This run uses the IHP SG13G2 PDK with a modified .lib file. The gates' delay, capacitance and power values were changed, so the results differ from those of the original IHP SG13G2. The other PDK files (.lef, .gds, wire RC) are unchanged.

### src/rtl/is_uart_tx_ctrl.sv
// UART transmit frame sequencer: start, DATA_W data bits LSB first, optional parity, 1 or 2 stops.
// Bit timing comes from an external sample counter that this block holds in clear while idle.
module is_uart_tx_ctrl #(
  parameter int unsigned DATA_W = 8
) (
  input  logic              clk_i,
  input  logic              rstn_i,
  input  logic              tx_ce_i,
  output logic              txct_r_o,
  input  logic [DATA_W-1:0] s_data_i,
  input  logic              s_valid_i,
  output logic              s_ready_o,
  input  logic              parity_en_i,
  input  logic              parity_odd_i,
  input  logic              stop2_i,
  output logic              tx_o,
  output logic              busy_o,
  output logic              done_o
);

  localparam int unsigned IDX_W = (DATA_W > 1) ? $clog2(DATA_W) : 1;
  localparam logic [IDX_W-1:0] IDX_LAST = IDX_W'(DATA_W - 1);

  typedef enum logic [2:0] {
    S_IDLE   = 3'd0,
    S_START  = 3'd1,
    S_DATA   = 3'd2,
    S_PARITY = 3'd3,
    S_STOP1  = 3'd4,
    S_STOP2  = 3'd5
  } state_t;

  state_t            state_q, state_d;
  logic [IDX_W-1:0]  idx_q, idx_d;
  logic [DATA_W-1:0] data_q, data_d;
  logic              pen_q, pen_d;
  logic              podd_q, podd_d;
  logic              stop2_q, stop2_d;
  logic              tx_d, txct_r_d, ready_d, done_d;
  logic              ce;

  // A strobe is only meaningful once the counter has been released from clear.
  assign ce = tx_ce_i & ~txct_r_o;

  always_ff @(posedge clk_i or negedge rstn_i) begin
    if (!rstn_i) begin
      state_q   <= S_IDLE;
      idx_q     <= '0;
      data_q    <= '0;
      pen_q     <= 1'b0;
      podd_q    <= 1'b0;
      stop2_q   <= 1'b0;
      tx_o      <= 1'b1;
      txct_r_o  <= 1'b1;
      s_ready_o <= 1'b1;
      busy_o    <= 1'b0;
      done_o    <= 1'b0;
    end else begin
      state_q   <= state_d;
      idx_q     <= idx_d;
      data_q    <= data_d;
      pen_q     <= pen_d;
      podd_q    <= podd_d;
      stop2_q   <= stop2_d;
      tx_o      <= tx_d;
      txct_r_o  <= txct_r_d;
      s_ready_o <= ready_d;
      busy_o    <= ~ready_d;
      done_o    <= done_d;
    end
  end

  always_comb begin
    state_d = state_q;
    idx_d   = idx_q;
    data_d  = data_q;
    pen_d   = pen_q;
    podd_d  = podd_q;
    stop2_d = stop2_q;
    done_d  = 1'b0;

    case (state_q)
      S_IDLE: begin
        if (s_valid_i && s_ready_o) begin
          data_d  = s_data_i;
          pen_d   = parity_en_i;
          podd_d  = parity_odd_i;
          stop2_d = stop2_i;
          idx_d   = '0;
          state_d = S_START;
        end
      end
      S_START: begin
        if (ce) begin
          idx_d   = '0;
          state_d = S_DATA;
        end
      end
      S_DATA: begin
        if (ce) begin
          if (idx_q == IDX_LAST) begin
            state_d = pen_q ? S_PARITY : S_STOP1;
          end else begin
            idx_d = idx_q + IDX_W'(1);
          end
        end
      end
      S_PARITY: begin
        if (ce) state_d = S_STOP1;
      end
      S_STOP1: begin
        if (ce) begin
          if (stop2_q) begin
            state_d = S_STOP2;
          end else begin
            state_d = S_IDLE;
            done_d  = 1'b1;
          end
        end
      end
      S_STOP2: begin
        if (ce) begin
          state_d = S_IDLE;
          done_d  = 1'b1;
        end
      end
      default: state_d = S_IDLE;
    endcase

    // Line level and handshake outputs follow the state being entered so they register with it.
    case (state_d)
      S_START:  tx_d = 1'b0;
      S_DATA:   tx_d = data_d[idx_d];
      S_PARITY: tx_d = (^data_d) ^ podd_d;
      default:  tx_d = 1'b1;
    endcase
    txct_r_d = (state_d == S_IDLE);
    ready_d  = (state_d == S_IDLE);
  end

endmodule

### config.mk
export PLATFORM = ihp-sg13g2
export DESIGN_NAME = is_uart_tx_ctrl
export DESIGN_NICKNAME = d
export VERILOG_FILES = /design/src/rtl/is_uart_tx_ctrl.sv
export SDC_FILE = /design/constraint.sdc
export NUM_CORES = 1
export LEC_CHECK = 0
export ABC_CLOCK_PERIOD_IN_PS = 2200
export BUFFER_PORTS_ARGS = -buffer_cell sg13g2_buf_2
export CORE_AREA = 24 24 87 90
export CTS_CLUSTER_SIZE = 6
export DETAILED_ROUTE_END_ITERATION = 10
export DIE_AREA = 0 0 111 114
export LIB_FILES = /design/modified/sg13g2_stdcell_typ_1p20V_25C.lib
export PLACE_DENSITY = 0.83
export SYNTH_ARGS = -nofsm -noshare
export SYNTH_HDL_FRONTEND = slang
export SYNTH_SLANG_ARGS = --single-unit
### constraint.sdc
create_clock -name clk_i -period 2.2 [get_ports clk_i]
set_clock_uncertainty 0.2 [all_clocks]
set_input_delay 0.33 -clock clk_i [delete_from_list [all_inputs] [get_ports clk_i]]
set_output_delay 0.33 -clock clk_i [all_outputs]
set_load 0.02 [all_outputs]
### ihp-sg13g2_excerpts/config.mk
# Some lines of ihp-sg13g2/config.mk
# A value set with ?= is a default, which the design's own settings replace.
export DONT_USE_CELLS += \
sg13g2_lgcp_1 \
sg13g2_sighold \
sg13g2_slgcp_1 \
sg13g2_dfrbp_2
export IO_PLACER_V ?= Metal2
export IO_PLACER_H ?= Metal3
export MIN_ROUTING_LAYER    ?= Metal2
export MAX_ROUTING_LAYER    ?= Metal5
### ihp-sg13g2_excerpts/tech.lef
# Some lines of ihp-sg13g2/lef/sg13g2_tech.lef
LAYER Metal2
  TYPE ROUTING ;
  DIRECTION VERTICAL ;
  PITCH 0.48 ;
  WIDTH 0.20 ;
END Metal2
LAYER Metal3
  TYPE ROUTING ;
  DIRECTION HORIZONTAL ;
  PITCH 0.42 ;
  WIDTH 0.20 ;
END Metal3
LAYER Metal4
  TYPE ROUTING ;
  DIRECTION VERTICAL ;
  PITCH 0.48 ;
  WIDTH 0.20 ;
END Metal4
LAYER Metal5
  TYPE ROUTING ;
  DIRECTION HORIZONTAL ;
  PITCH 0.42 ;
  WIDTH 0.20 ;
END Metal5
# Some lines of ihp-sg13g2/lef/sg13g2_stdcell.lef
SITE CoreSite
  CLASS CORE ;
  SIZE 0.48 BY 3.78 ;
END CoreSite
### ihp-sg13g2_excerpts/setRC.tcl
# Some lines of ihp-sg13g2/setRC.tcl
# kohm/um and pF/um, for estimates until the routed wires are extracted.
set_layer_rc -layer Metal2 -resistance 2.53519E-03 -capacitance 1.69121E-04
set_layer_rc -layer Metal3 -resistance 1.54329E-03 -capacitance 1.82832E-04
set_layer_rc -layer Metal4 -resistance 6.31424E-04 -capacitance 1.66454E-04
set_layer_rc -layer Metal5 -resistance 6.84051E-04 -capacitance 8.57431E-05
set_wire_rc -signal -resistance 2.07259E-03 -capacitance 1.73072E-04
set_wire_rc -clock -resistance 2.48603E-03 -capacitance 1.44812E-04
### ihp-sg13g2_excerpts/modified/cells.lib
/* modified .lib (not the original values) */
/* An excerpt, not the whole library; the values are the modified ones that the flow read. Cells:
   for some kinds of gate, the type with the most instances after synthesis (run 1). Some cells of
   the worst setup path after synthesis (run 1) are included. Delay tables are given for some arcs
   of that path, cut to the rows and columns near its slews and loads. Where several tables fit an
   arc's edges, the slowest sets its delay; tables that set no delay on this path are left out.
   Further tables are examples, with their first few index points only. Other cells, attributes and
   tables are omitted. */
/* /design/modified/sg13g2_stdcell_typ_1p20V_25C.lib (modified) */
library (sg13g2_stdcell_typ_1p20V_25C) {
  delay_model : table_lookup;
  capacitive_load_unit (1,pf);
  leakage_power_unit : "1pW";
  time_unit : "1ns";
  voltage_unit : "1V";
  nom_voltage : 1.2;
  power_lut_template (POWER_7x7ds1) {
    variable_1 : input_transition_time;
    variable_2 : total_output_net_capacitance;
  }
  lu_table_template (TIMING_DELAY_7x7ds1) {
    variable_1 : input_net_transition;
    variable_2 : total_output_net_capacitance;
  }
  power_lut_template (passive_POWER_7x1ds1) {
    variable_1 : input_transition_time;
  }
  cell (sg13g2_a21oi_1) {
    area : 9.072;
    cell_leakage_power : 66.3967;
    pin (Y) {
      direction : "output";
      function : "!((A1*A2)+B1)";
      max_capacitance : 0.3;
    }
    pin (A1) {
      direction : "input";
      capacitance : 0.00328517;
    }
    pin (A2) {
      direction : "input";
      capacitance : 0.00332394;
    }
    pin (B1) {
      direction : "input";
      capacitance : 0.00313734;
    }
  }
  cell (sg13g2_a221oi_1) {
    area : 14.5152;
    pin (Y) {
      direction : "output";
      function : "!((A1*A2)+(B1*B2)+C1)";
      max_capacitance : 0.3;
      timing () {
        related_pin : "B1";
        timing_sense : negative_unate;
        timing_type : combinational;
        when : "(A1 * !A2 * B2 * !C1)";
        cell_rise (TIMING_DELAY_7x7ds1) {
          index_1 ("0.0186, 0.0966, 0.174");
          index_2 ("0.001, 0.0234");
          values ( \
            "0.0524896, 0.162928", \
            "0.0671578, 0.179273", \
            "0.0778723, 0.193554" \
          );
        }
      }
    }
    pin (A1) {
      direction : "input";
      capacitance : 0.00323354;
    }
    pin (A2) {
      direction : "input";
      capacitance : 0.00327269;
    }
    pin (B1) {
      direction : "input";
      capacitance : 0.00318774;
    }
    pin (B2) {
      direction : "input";
      capacitance : 0.00329244;
    }
    pin (C1) {
      direction : "input";
      capacitance : 0.00311293;
    }
  }
  cell (sg13g2_and2_1) {
    area : 9.072;
    cell_leakage_power : 116.969;
    pin (X) {
      direction : "output";
      function : "(A*B)";
      max_capacitance : 0.3;
      timing () {
        related_pin : "A";
        timing_sense : positive_unate;
        timing_type : combinational;
        cell_rise (TIMING_DELAY_7x7ds1) {
          index_1 ("0.0186, 0.0966");
          index_2 ("0.001, 0.0234, 0.039");
          values ( \
            "0.053701, 0.109416, 0.144816", \
            "0.0797746, 0.136278, 0.171616" \
          );
        }
      }
    }
    pin (A) {
      direction : "input";
      capacitance : 0.0019832;
    }
    pin (B) {
      direction : "input";
      capacitance : 0.00197817;
    }
  }
  cell (sg13g2_buf_16) {
    area : 45.36;
    cell_leakage_power : 1288.41;
    pin (X) {
      direction : "output";
      function : "A";
      max_capacitance : 4.8;
      timing () {
        related_pin : "A";
        timing_sense : positive_unate;
        timing_type : combinational;
        cell_rise (TIMING_DELAY_7x7ds1) {
          index_1 ("0.0186, 0.0966, 0.174");
          index_2 ("0.001, 0.3744");
          values ( \
            "0.0447757, 0.103954", \
            "0.074888, 0.135021", \
            "0.0944208, 0.156166" \
          );
        }
      }
    }
    pin (A) {
      direction : "input";
      capacitance : 0.0127874;
    }
  }
  cell (sg13g2_dfrbpq_1) {
    area : 48.9888;
    cell_leakage_power : 224.627;
    pin (Q) {
      direction : "output";
      function : "IQ";
      max_capacitance : 0.3;
      timing () {
        related_pin : "CLK";
        timing_sense : non_unate;
        timing_type : rising_edge;
        cell_rise (TIMING_DELAY_7x7ds1) {
          index_1 ("0.0186, 0.0966, 0.174");
          index_2 ("0.001, 0.0234");
          values ( \
            "0.118797, 0.168383", \
            "0.147351, 0.197374", \
            "0.16686, 0.21679" \
          );
        }
      }
    }
    pin (CLK) {
      direction : "input";
      capacitance : 0.00210496;
      internal_power () {
        rise_power (passive_POWER_7x1ds1) {
          index_1 ("0.0186, 0.0966");
          values ( \
            "0.0104945, 0.0101275" \
          );
        }
      }
    }
    pin (D) {
      direction : "input";
      capacitance : 0.00107891;
    }
    pin (RESET_B) {
      direction : "input";
      capacitance : 0.00386586;
    }
    ff (IQ,IQN) {
      clear : "RESET_B'";
      clocked_on : "CLK";
      next_state : "D";
    }
  }
  cell (sg13g2_inv_1) {
    area : 5.4432;
    cell_leakage_power : 53.5527;
    pin (Y) {
      direction : "output";
      function : "!(A)";
      max_capacitance : 0.3;
      timing () {
        related_pin : "A";
        timing_sense : negative_unate;
        timing_type : combinational;
        cell_rise (TIMING_DELAY_7x7ds1) {
          index_1 ("0.0186, 0.0966, 0.174");
          index_2 ("0.001, 0.0234");
          values ( \
            "0.0141896, 0.0585789", \
            "0.027485, 0.0878915", \
            "0.0341269, 0.111111" \
          );
        }
      }
    }
    pin (A) {
      direction : "input";
      capacitance : 0.00295347;
    }
  }
  cell (sg13g2_mux2_1) {
    area : 18.144;
    cell_leakage_power : 182.291;
    pin (X) {
      direction : "output";
      function : "(!S*A0)+(S*A1)";
      max_capacitance : 0.3;
      timing () {
        related_pin : "S";
        timing_sense : negative_unate;
        timing_type : combinational;
        when : "(A0 * !A1)";
        cell_fall (TIMING_DELAY_7x7ds1) {
          index_1 ("0.0966, 0.174, 0.3294");
          index_2 ("0.001, 0.0234");
          values ( \
            "0.170272, 0.235617", \
            "0.191333, 0.256561", \
            "0.221544, 0.286865" \
          );
        }
      }
      internal_power () {
        related_pin : "S";
        rise_power (POWER_7x7ds1) {
          index_1 ("0.0186, 0.0966");
          index_2 ("0.001, 0.0234, 0.039");
          values ( \
            "0.0118906, 0.0123892, 0.0124252", \
            "0.0117709, 0.0122442, 0.0123207" \
          );
        }
      }
    }
    pin (A0) {
      direction : "input";
      capacitance : 0.00222444;
    }
    pin (A1) {
      direction : "input";
      capacitance : 0.00230769;
    }
    pin (S) {
      direction : "input";
      capacitance : 0.00404025;
    }
  }
  cell (sg13g2_mux4_1) {
    area : 38.1024;
    pin (X) {
      direction : "output";
      function : "(A0*(!S0*!S1))+(A1*(S0*!S1))+(A2*(!S0*S1))+(A3*(S0*S1))";
      max_capacitance : 0.3;
      timing () {
        related_pin : "A3";
        timing_sense : positive_unate;
        timing_type : combinational;
        cell_fall (TIMING_DELAY_7x7ds1) {
          index_1 ("0.0186, 0.0966, 0.174");
          index_2 ("0.001, 0.0234");
          values ( \
            "0.16993, 0.250065", \
            "0.200206, 0.280202", \
            "0.224875, 0.305411" \
          );
        }
      }
    }
    pin (A0) {
      direction : "input";
      capacitance : 0.00222592;
    }
    pin (A1) {
      direction : "input";
      capacitance : 0.00220779;
    }
    pin (A2) {
      direction : "input";
      capacitance : 0.00222484;
    }
    pin (A3) {
      direction : "input";
      capacitance : 0.00227425;
    }
    pin (S0) {
      direction : "input";
      capacitance : 0.00659902;
    }
    pin (S1) {
      direction : "input";
      capacitance : 0.00401444;
    }
  }
  cell (sg13g2_nand2_1) {
    area : 7.2576;
    cell_leakage_power : 78.8082;
    pin (Y) {
      direction : "output";
      function : "!(A*B)";
      max_capacitance : 0.3;
    }
    pin (A) {
      direction : "input";
      capacitance : 0.00227988;
    }
    pin (B) {
      direction : "input";
      capacitance : 0.00235271;
    }
  }
  cell (sg13g2_nand3_1) {
    area : 9.072;
    pin (Y) {
      direction : "output";
      function : "!(A*B*C)";
      max_capacitance : 0.3;
      timing () {
        related_pin : "A";
        timing_sense : negative_unate;
        timing_type : combinational;
        cell_fall (TIMING_DELAY_7x7ds1) {
          index_1 ("0.0186, 0.0966, 0.174");
          index_2 ("0.001, 0.0234");
          values ( \
            "0.0320686, 0.131577", \
            "0.050677, 0.158469", \
            "0.0625122, 0.1842" \
          );
        }
      }
    }
    pin (A) {
      direction : "input";
      capacitance : 0.00227502;
    }
    pin (B) {
      direction : "input";
      capacitance : 0.0023775;
    }
    pin (C) {
      direction : "input";
      capacitance : 0.00235354;
    }
  }
  cell (sg13g2_nor2_1) {
    area : 7.2576;
    cell_leakage_power : 56.388;
    pin (Y) {
      direction : "output";
      function : "!(A+B)";
      max_capacitance : 0.3;
    }
    pin (A) {
      direction : "input";
      capacitance : 0.0026758;
    }
    pin (B) {
      direction : "input";
      capacitance : 0.00256877;
    }
  }
  cell (sg13g2_nor3_1) {
    area : 9.072;
    pin (Y) {
      direction : "output";
      function : "!(A+B+C)";
      max_capacitance : 0.3;
      timing () {
        related_pin : "C";
        timing_sense : negative_unate;
        timing_type : combinational;
        cell_rise (TIMING_DELAY_7x7ds1) {
          index_1 ("0.0186, 0.0966");
          index_2 ("0.001, 0.0234");
          values ( \
            "0.0401281, 0.186809", \
            "0.0583474, 0.208284" \
          );
        }
        cell_fall (TIMING_DELAY_7x7ds1) {
          index_1 ("0.0186, 0.0966");
          index_2 ("0.001, 0.0234");
          values ( \
            "0.0174208, 0.0535141", \
            "0.0346191, 0.0871934" \
          );
        }
      }
    }
    pin (A) {
      direction : "input";
      capacitance : 0.00264966;
    }
    pin (B) {
      direction : "input";
      capacitance : 0.00265959;
    }
    pin (C) {
      direction : "input";
      capacitance : 0.00255091;
    }
  }
  cell (sg13g2_o21ai_1) {
    area : 9.072;
    cell_leakage_power : 77.2504;
    pin (Y) {
      direction : "output";
      function : "!((A1+A2)*B1)";
      max_capacitance : 0.3;
      timing () {
        related_pin : "A2";
        timing_sense : negative_unate;
        timing_type : combinational;
        cell_rise (TIMING_DELAY_7x7ds1) {
          index_1 ("0.0186, 0.0966, 0.174");
          index_2 ("0.001, 0.0234, 0.039");
          values ( \
            "0.0573141, 0.212037, 0.317261", \
            "0.0861395, 0.246952, 0.352522", \
            "0.106371, 0.281059, 0.387058" \
          );
        }
      }
    }
    pin (A1) {
      direction : "input";
      capacitance : 0.00370871;
    }
    pin (A2) {
      direction : "input";
      capacitance : 0.00367466;
    }
    pin (B1) {
      direction : "input";
      capacitance : 0.00353059;
    }
  }
  cell (sg13g2_or2_1) {
    area : 9.072;
    cell_leakage_power : 98.8097;
    pin (X) {
      direction : "output";
      function : "(A+B)";
      max_capacitance : 0.3;
      timing () {
        related_pin : "A";
        timing_sense : positive_unate;
        timing_type : combinational;
        cell_rise (TIMING_DELAY_7x7ds1) {
          index_1 ("0.0186, 0.0966, 0.174");
          index_2 ("0.001, 0.0234");
          values ( \
            "0.0428387, 0.0929792", \
            "0.0710831, 0.121621", \
            "0.0892977, 0.140497" \
          );
        }
      }
    }
    pin (A) {
      direction : "input";
      capacitance : 0.00195031;
    }
    pin (B) {
      direction : "input";
      capacitance : 0.00181472;
    }
  }
  cell (sg13g2_xnor2_1) {
    area : 14.5152;
    cell_leakage_power : 177.238;
    pin (Y) {
      direction : "output";
      function : "!(A^B)";
      max_capacitance : 0.3;
      timing () {
        related_pin : "A";
        timing_sense : non_unate;
        timing_type : combinational;
        cell_rise (TIMING_DELAY_7x7ds1) {
          index_1 ("0.0186, 0.0966, 0.174");
          index_2 ("0.001, 0.0234");
          values ( \
            "0.0369893, 0.126762", \
            "0.0557177, 0.148636", \
            "0.0673521, 0.16753" \
          );
        }
      }
      internal_power () {
        related_pin : "B";
        rise_power (POWER_7x7ds1) {
          index_1 ("0.0186, 0.0966");
          index_2 ("0.001, 0.0234, 0.039");
          values ( \
            "0.00827285, 0.00823846, 0.00805078", \
            "0.00792217, 0.00808612, 0.00804628" \
          );
        }
      }
    }
    pin (A) {
      direction : "input";
      capacitance : 0.00517205;
    }
    pin (B) {
      direction : "input";
      capacitance : 0.00468125;
    }
  }
}
Results with the modified .lib:
# Use of the excerpt's cells after synthesis (run 1)
# synth_cells_by_type
cell_type	count	total_area_um2
dfrbpq_1	21	1028.8
mux2_1	14	254.0
xnor2_1	14	203.2
nand2_1	8	58.1
inv_1	8	43.5
nor2_1	6	43.5
a21oi_1	4	36.3
nor3_1	4	36.3
o21ai_1	4	36.3
or2_1	3	27.2
buf_16	2	90.7
and2_1	2	18.1
nand3_1	2	18.1
mux4_1	1	38.1
a221oi_1	1	14.5
types not in the excerpt (15)	25	333.7
all cells	119	2280.6

# Slew, load and delay along the worst setup path after synthesis (run 1)
# OpenSTA, ideal clock, no wires.
# synth_path_start
path_kind	in2reg
port_arrival_ns	0.3300
# synth_arcs
cell_type	arc	edges	in_slew_ns	load_cap_pF	arc_delay_ns
nand3_1	A to Y	rise to fall	0.0000	0.0118	0.0746
nor3_1	C to Y	fall to rise	0.0877	0.0026	0.0671
nor3_1	C to Y	rise to fall	0.0608	0.0035	0.0317
o21ai_1	A2 to Y	fall to rise	0.0207	0.0193	0.1847
mux2_1	S to X	rise to fall	0.2185	0.0022	0.2036
mux4_1	A3 to X	fall to fall	0.0332	0.0032	0.1834
a221oi_1	B1 to Y	fall to rise	0.0388	0.0011	0.0566
# synth_capture
arrival_time_ns	1.1317
required_time_ns	1.9057
slack_ns	0.7740

Results with the modified .lib:
==> results of run 1 <==
==> critical path: stages, from the launching register on <==
cell	delay [ns]
dfrbpq_1	0.14
buf_1	0.11
nor4_2	0.23
buf_1	0.18
mux2_1	0.21
mux2_1	0.13
mux4_1	0.19
a221oi_1	0.06
==> area by class of cell <==
cell class	instances	area, sq um
Sequential cell	21	1030
Multi-Input combinational cell	85	1060
Clock buffer	8	72.6
Fill cell	192	1380
Timing Repair Buffer	25	216
Inverter	8	43.5
==> registers in the layout, indices dropped and copies added, names as in the netlist <==
| register | count |
|---|---|
| s_ready_o | 1 |
| pen_q | 1 |
| stop2_q | 1 |
| done_o | 1 |
| busy_o | 1 |
| podd_q | 1 |
| tx_o | 1 |
| state_q | 3 |
| idx_q | 3 |
| data_q | 8 |
==> power by group <==
| group | switching, mW | internal (mW) |
|---|---|---|
| logic | 0.309 | 0.455 |
| clock network | 0.0713 | 0.0961 |
| registers | 0.0647 | 0.705 |
==> cells by family (layout without fill, tap and decap cells) <==
kind of cell,after synthesis,after routing,share of synthesized area (%)
buf+inv,13,41,8.27
simple gates,40,40,16.6
mux,17,17,14.6
flops,21,21,45.1
compound gates,12,12,5.25
xor+xnor,16,16,10.2
==> per-layer routing <==
metal,wire length (um),up-vias
Metal1,-,468
Metal2,2070,393
Metal3,1530,17
Metal4,73,0
Metal5,0,-
==> stage by stage <==
step                      util (%)  hold WS (ns)  instance area (sq um)  setup WS, ns  power [mW]
final                         63.7        0.0414                   2420         0.647        1.70
after detailed placement      61.8        0.0292                   2350         0.496        1.54
after global routing          63.7        0.0688                   2420         0.508        1.80
after global placement        61.8        0.0314                   2350         0.559        1.50
after CTS                     63.7        0.0398                   2420         0.628        1.71
after floorplan                  -        0.0131                   2280         0.774        1.46
==> placed cells by master (no fill, tap or decap), types with 2 or more instances in the layout <==
master | netlist | routed
buf_2 | 0 | 27
dfrbpq_1 | 21 | 21
mux2_1 | 14 | 14
xnor2_1 | 14 | 14
inv_1 | 8 | 8
nand2_1 | 8 | 8
nor2_1 | 6 | 6
buf_1 | 1 | 6
nor3_1 | 4 | 4
a21oi_1 | 4 | 4
nand2b_1 | 4 | 4
o21ai_1 | 4 | 4
or2_1 | 3 | 3
a22oi_1 | 3 | 3
nor2b_1 | 3 | 3
and2_1 | 2 | 2
nand3_1 | 2 | 2
mux2_2 | 2 | 2
xor2_1 | 2 | 2
==> worst max-delay path by stage <==
stage	startpoint	end	slack, ns	cells past startpoint
after detailed placement	s_valid_i	tx_o	0.50	8
after global placement	s_valid_i	tx_o	0.56	8
after CTS	state_q[1]	tx_o	0.63	7
final	state_q[1]	tx_o	0.65	7
after global routing	state_q[1]	tx_o	0.51	7
after floorplan	tx_ce_i	tx_o	0.77	7
==> synthesized netlist by cell type, types with 3 or more instances <==
master | instances | area [sq um]
a21oi_1 | 4 | 36.3
a22oi_1 | 3 | 32.5
dfrbpq_1 | 21 | 1030
inv_1 | 8 | 43.5
mux2_1 | 14 | 254
nand2_1 | 8 | 58.1
nand2b_1 | 4 | 36.3
nor2_1 | 6 | 43.5
nor2b_1 | 3 | 27.2
nor3_1 | 4 | 36.3
o21ai_1 | 4 | 36.3
or2_1 | 3 | 27.2
xnor2_1 | 14 | 203
==> impl_metrics.py, run 1 <==
metrics = {
    "outcome": {
        "status": "completed",
    },
    "clocking": {
        "cts_resized": 0,
        "htree_levels": 2,
        "cts_sinks": 21,
        "cts-hold-fix-buffers": 0,
        "cts_tree": "done",
        "clock_path_buffers": 2,
        "cts_setup_buffers": 0,
        "clock_latency_ns": 0.15,
        "cts-root-buf": "buf_2",
        "numCtsBuffers": 5,
        "clk_pin_slew_ns": 0.05,
    },
    "floorplan": {
        "top_level_ports": 20,
        "die_w_um": 111,
        "taps": 0,
        "die_h_um": 114,
        "rows": 16,
        "die_area_sq_um": 12700,
        "core_area_sq_um": 3800,
        "initial_core_util_pct": 60.0,
    },
    "global_route": {
        "grt_pass1_wl_mm": 5.86,
        "grt_max_degree": 9,
        "use_metal2_pct": 11.7,
        "grt.metal3_usage_pct": 6.37,
        "grtUsageTotal_pct": 4.34,
        "grtUsagemetal4_pct": 0,
        "antenna_found_initial": 0,
        "grt-ovfl-total": 0,
        "first_global_vias": 914,
        "grt_busiest_layer": "Metal2",
    },
    "power_and_ir_drop": {
        "power_density_nw_per_um2": 702,
        "p_leak_nw": 55.1,
        "vdd_drop_max_v": 0.00399,
    },
    "logic_synthesis": {
        "avgSynthCellArea_sq_um": 19.2,
        "syn_area_sq_um": 2280,
        "ys_ff_latch": 21,
        "syn_nets": 134,
        "ys.flop_type": "dfrbpq_1",
        "yosys_warnings": 1,
        "ys_seq_area_share_pct": 45.1,
        "syn_inst": 119,
        "yosysUniqueCellTypes": 30,
    },
    "timing": {
        "maxSlewHeadroom_pct": 87.5,
        "slew_viol_final": 0,
        "tightest_slew_ns": 0.313,
        "finalSetupViolCount": 0,
        "tns_ns": 0,
        "rsz0062_at_grt": "false",
        "min_period_ns": 1.55,
        "finalCritPeriodShare_pct": 70.6,
        "max_freq_ghz": 0.644,
        "drv_fanout": 0,
        "hold_viol": 0,
    },
    "routing": {
        "vias": 878,
        "dr.pass1.iters": 4,
        "post_drt_wl_per_cell_um": 25.0,
        "wl_mm": 3.67,
        "post-route-drc-count": 0,
        "initialDrtViolationCount": 101,
        "via_per_inst": 5.97,
        "ant_nets": 0,
    },
    "worst_hold_path": {
        "min_to": "idx_q[0]",
        "hp-start": "idx_q[0]",
        "hold_depth": 2,
        "hold_class": "reg2reg",
    },
    "placed_design": {
        "gp_congestion": 0.485,
        "port_buffers": 19,
        "hpwl_mm": 2.94,
        "dp_cells": 139,
    },
    "final_layout": {
        "drive_gt1_share_pct": 23.8,
        "instances_no_fill": 147,
        "num_antenna_cells": 0,
        "nets": 161,
        "area_growth_syn_to_layout_pct": 6.28,
    },
    "setup_path": {
        "crit_required_ns": 2.05,
        "cp_data_arrival_time_ns": 1.40,
        "start_kind": "register",
        "reg2reg_to": "tx_o",
        "rr_worst_depth": 7,
        "crit_fanout": 8,
        "r2r-start": "state_q[1]",
        "rrSetupSlack_ns": 0.65,
        "end_kind": "register",
        "crit_type": "reg2reg",
    },
    "flow_run": {
        "max_cap_viol_count": 0,
    },
}
(Power assumes the default switching activity.)
==> inputs of run 2 (changes only) <==
- ABC_CLOCK_PERIOD_IN_PS: 2200 -> 1500
- CORE_AREA: 24 24 87 90 -> not set
- CORE_MARGIN: not set -> 24
- CORE_UTILIZATION: not set -> 57
- DIE_AREA: 0 0 111 114 -> not set
- PLACE_DENSITY: 0.83 -> 0.81
- clock period: 2.2 -> 1.5 ns (I/O delays scaled with it)
Results with the modified .lib:
==> run 2 against run 1 <==
Net effect: worst hold slack improved by 0.0019 ns; largest power group unchanged; first-iteration DRC count is 35% lower; power is 47% higher; design area increased by 1.9%; global-route usage rose by 0.53 points; final cell count up 3.4%; die area decreased by 2.2%; non-clock buffer count is 5 higher.
==> impl_metrics.py, run 2 (synthesis gave the netlist of run 1 again) <==
metrics = {
    "power_and_ir_drop": {
        "p_comb_share_pct": 43.9,
        "power_density_nw_per_um2": 1010,
        "internal-power_mw": 1.85,
        "clkPwrFrac_pct": 10.0,
        "p_leak_nw": 54.2,
        "p_switching_uw": 639,
        "p_seq_share_pct": 46.1,
        "swShare_pct": 25.6,
        "vdd_drop_max_v": 0.00927,
    },
    "routing": {
        "via_per_inst": 6.12,
        "ant_nets": 0,
        "vias": 930,
        "wl_mm": 3.93,
        "initialDrtViolationCount": 66,
        "dr.pass1.iters": 4,
        "highest_layer": "Metal4",
        "wl_metal2_mm": 2.34,
        "post_drt_wl_per_cell_um": 25.8,
        "metal4WireLength_um": 92,
        "post-route-drc-count": 0,
        "route.metal3.wl_mm": 1.49,
    },
    "worst_hold_path": {
        "min_to": "idx_q[0]",
        "hold_depth": 2,
        "hp-start": "idx_q[0]",
        "hold_class": "reg2reg",
    },
    "final_layout": {
        "final_cell_mix": "buf_2, dfrbpq_1, mux2_1, xnor2_1, buf_1",
        "num_antenna_cells": 0,
        "nets": 166,
        "regMostFlops": "data_q",
        "final_common_cell": "buf_2",
        "area_growth_syn_to_layout_pct": 8.27,
        "largest_reg_flops": 8,
        "reg.largest.list": "data_q x8, idx_q x3, state_q x3",
        "fin_util_pct": 64.9,
        "drive_gt1_share_pct": 23.0,
    },
    "clocking": {
        "cts_sinks": 21,
        "clock_path_buffers": 2,
        "numCtsBuffers": 5,
        "clock_latency_ns": 0.15,
        "clk_pin_slew_ns": 0.05,
        "htree_levels": 2,
        "cts_resized": 0,
        "cts-hold-fix-buffers": 1,
        "cts_setup_buffers": 0,
        "cts_tree": "done",
        "cts-root-buf": "buf_2",
    },
    "timing": {
        "tightest_slew_ns": 0.174,
        "drv_fanout": 0,
        "slew_viol_final": 0,
        "tns_ns": 0,
        "finalSetupViolCount": 0,
        "maxSlewHeadroom_pct": 93.1,
        "hold_viol": 0,
        "rsz0062_at_grt": "false",
        "min_period_ns": 1.40,
        "max_freq_ghz": 0.713,
        "finalCritPeriodShare_pct": 93.5,
    },
    "setup_path": {
        "crit_type": "reg2reg",
        "rrSetupSlack_ns": 0.1,
        "crit_required_ns": 1.35,
        "rr_worst_depth": 7,
        "cp_data_arrival_time_ns": 1.25,
        "crit_fanout": 6,
        "r2r-start": "s_ready_o",
        "start_kind": "register",
        "reg2reg_to": "tx_o",
        "end_kind": "register",
    },
    "floorplan": {
        "initial_core_util_pct": 60.0,
        "die_w_um": 111,
        "rows": 16,
        "die_h_um": 111,
        "taps": 0,
        "core_area_sq_um": 3800,
        "top_level_ports": 20,
        "die_area_sq_um": 12400,
    },
    "placed_design": {
        "port_buffers": 19,
        "hpwl_mm": 3.16,
        "gp_congestion": 0.485,
    },
    "global_route": {
        "first_global_vias": 979,
        "grt-ovfl-total": 0,
        "grt_max_degree": 9,
        "grtUsageTotal_pct": 4.87,
        "grt_pass1_wl_mm": 6.44,
        "antenna_found_initial": 0,
    },
    "outcome": {
        "status": "completed",
    },
    "flow_run": {
        "max_cap_viol_count": 0,
    },
}
[run 2: cell count changes in the layout (fill, tap and decap cells not counted)]
cell	before	now
dlygate4sd3_1	0	1
buf_1	6	10
[run 2: layout make-up]
cell class	instances	area (sq um)
Clock buffer	8	72.6
Fill cell	185	1330
Inverter	8	43.5
Multi-Input combinational cell	85	1060
Sequential cell	21	1030
Timing Repair Buffer	30	261
[run 2: power groups by stage]
stage                     Combinational [mW]  Clock [mW]  Sequential [mW]
after floorplan                         1.02           0             1.12
after global placement                  1.06           0             1.15
after detailed placement                1.08           0             1.15
after CTS                               1.09       0.253             1.15
after global routing                    1.21       0.276             1.17
final                                   1.09       0.250             1.15
[run 2: per-layer routing]
metal   vias up  global-route usage [%]
Metal3       19                    6.40
Metal2      431                    14.0
Metal4        0                       0
Metal5        -                       0
Metal1      480                       -
[run 2: worst max-delay path by stage]
stage / depth (start not counted) / from / to
after floorplan: 7 / tx_ce_i / tx_o
after global placement: 8 / s_valid_i / tx_o
after detailed placement: 8 / s_valid_i / tx_o
after CTS: 7 / s_ready_o / tx_o
after global routing: 7 / s_ready_o / tx_o
final: 7 / s_ready_o / tx_o
[run 2: critical path, cell delays in order (launching register included)]
cell      delay [ns]
dfrbpq_1        0.16
nand2b_1        0.08
nor4_2          0.12
buf_1           0.15
mux2_2          0.22
mux2_1          0.13
mux4_1          0.19
a221oi_1        0.06
[run 2: through the flow]
step / instance area [sq um] / power [mW] / setup WS (ns) / instances / hold WS, ns
after floorplan: 2280 / 2.14 / 0.179 / 119 / 0.0131
after global placement: 2380 / 2.21 / 0.0628 / 143 / 0.0284
after detailed placement: 2380 / 2.24 / 0.00741 / 143 / 0.0341
after global routing: 2470 / 2.65 / 0.0117 / 152 / 0.0410
final: 2470 / 2.49 / 0.0976 / 152 / 0.0433
after CTS: 2470 / 2.49 / 0.0921 / 152 / 0.0427
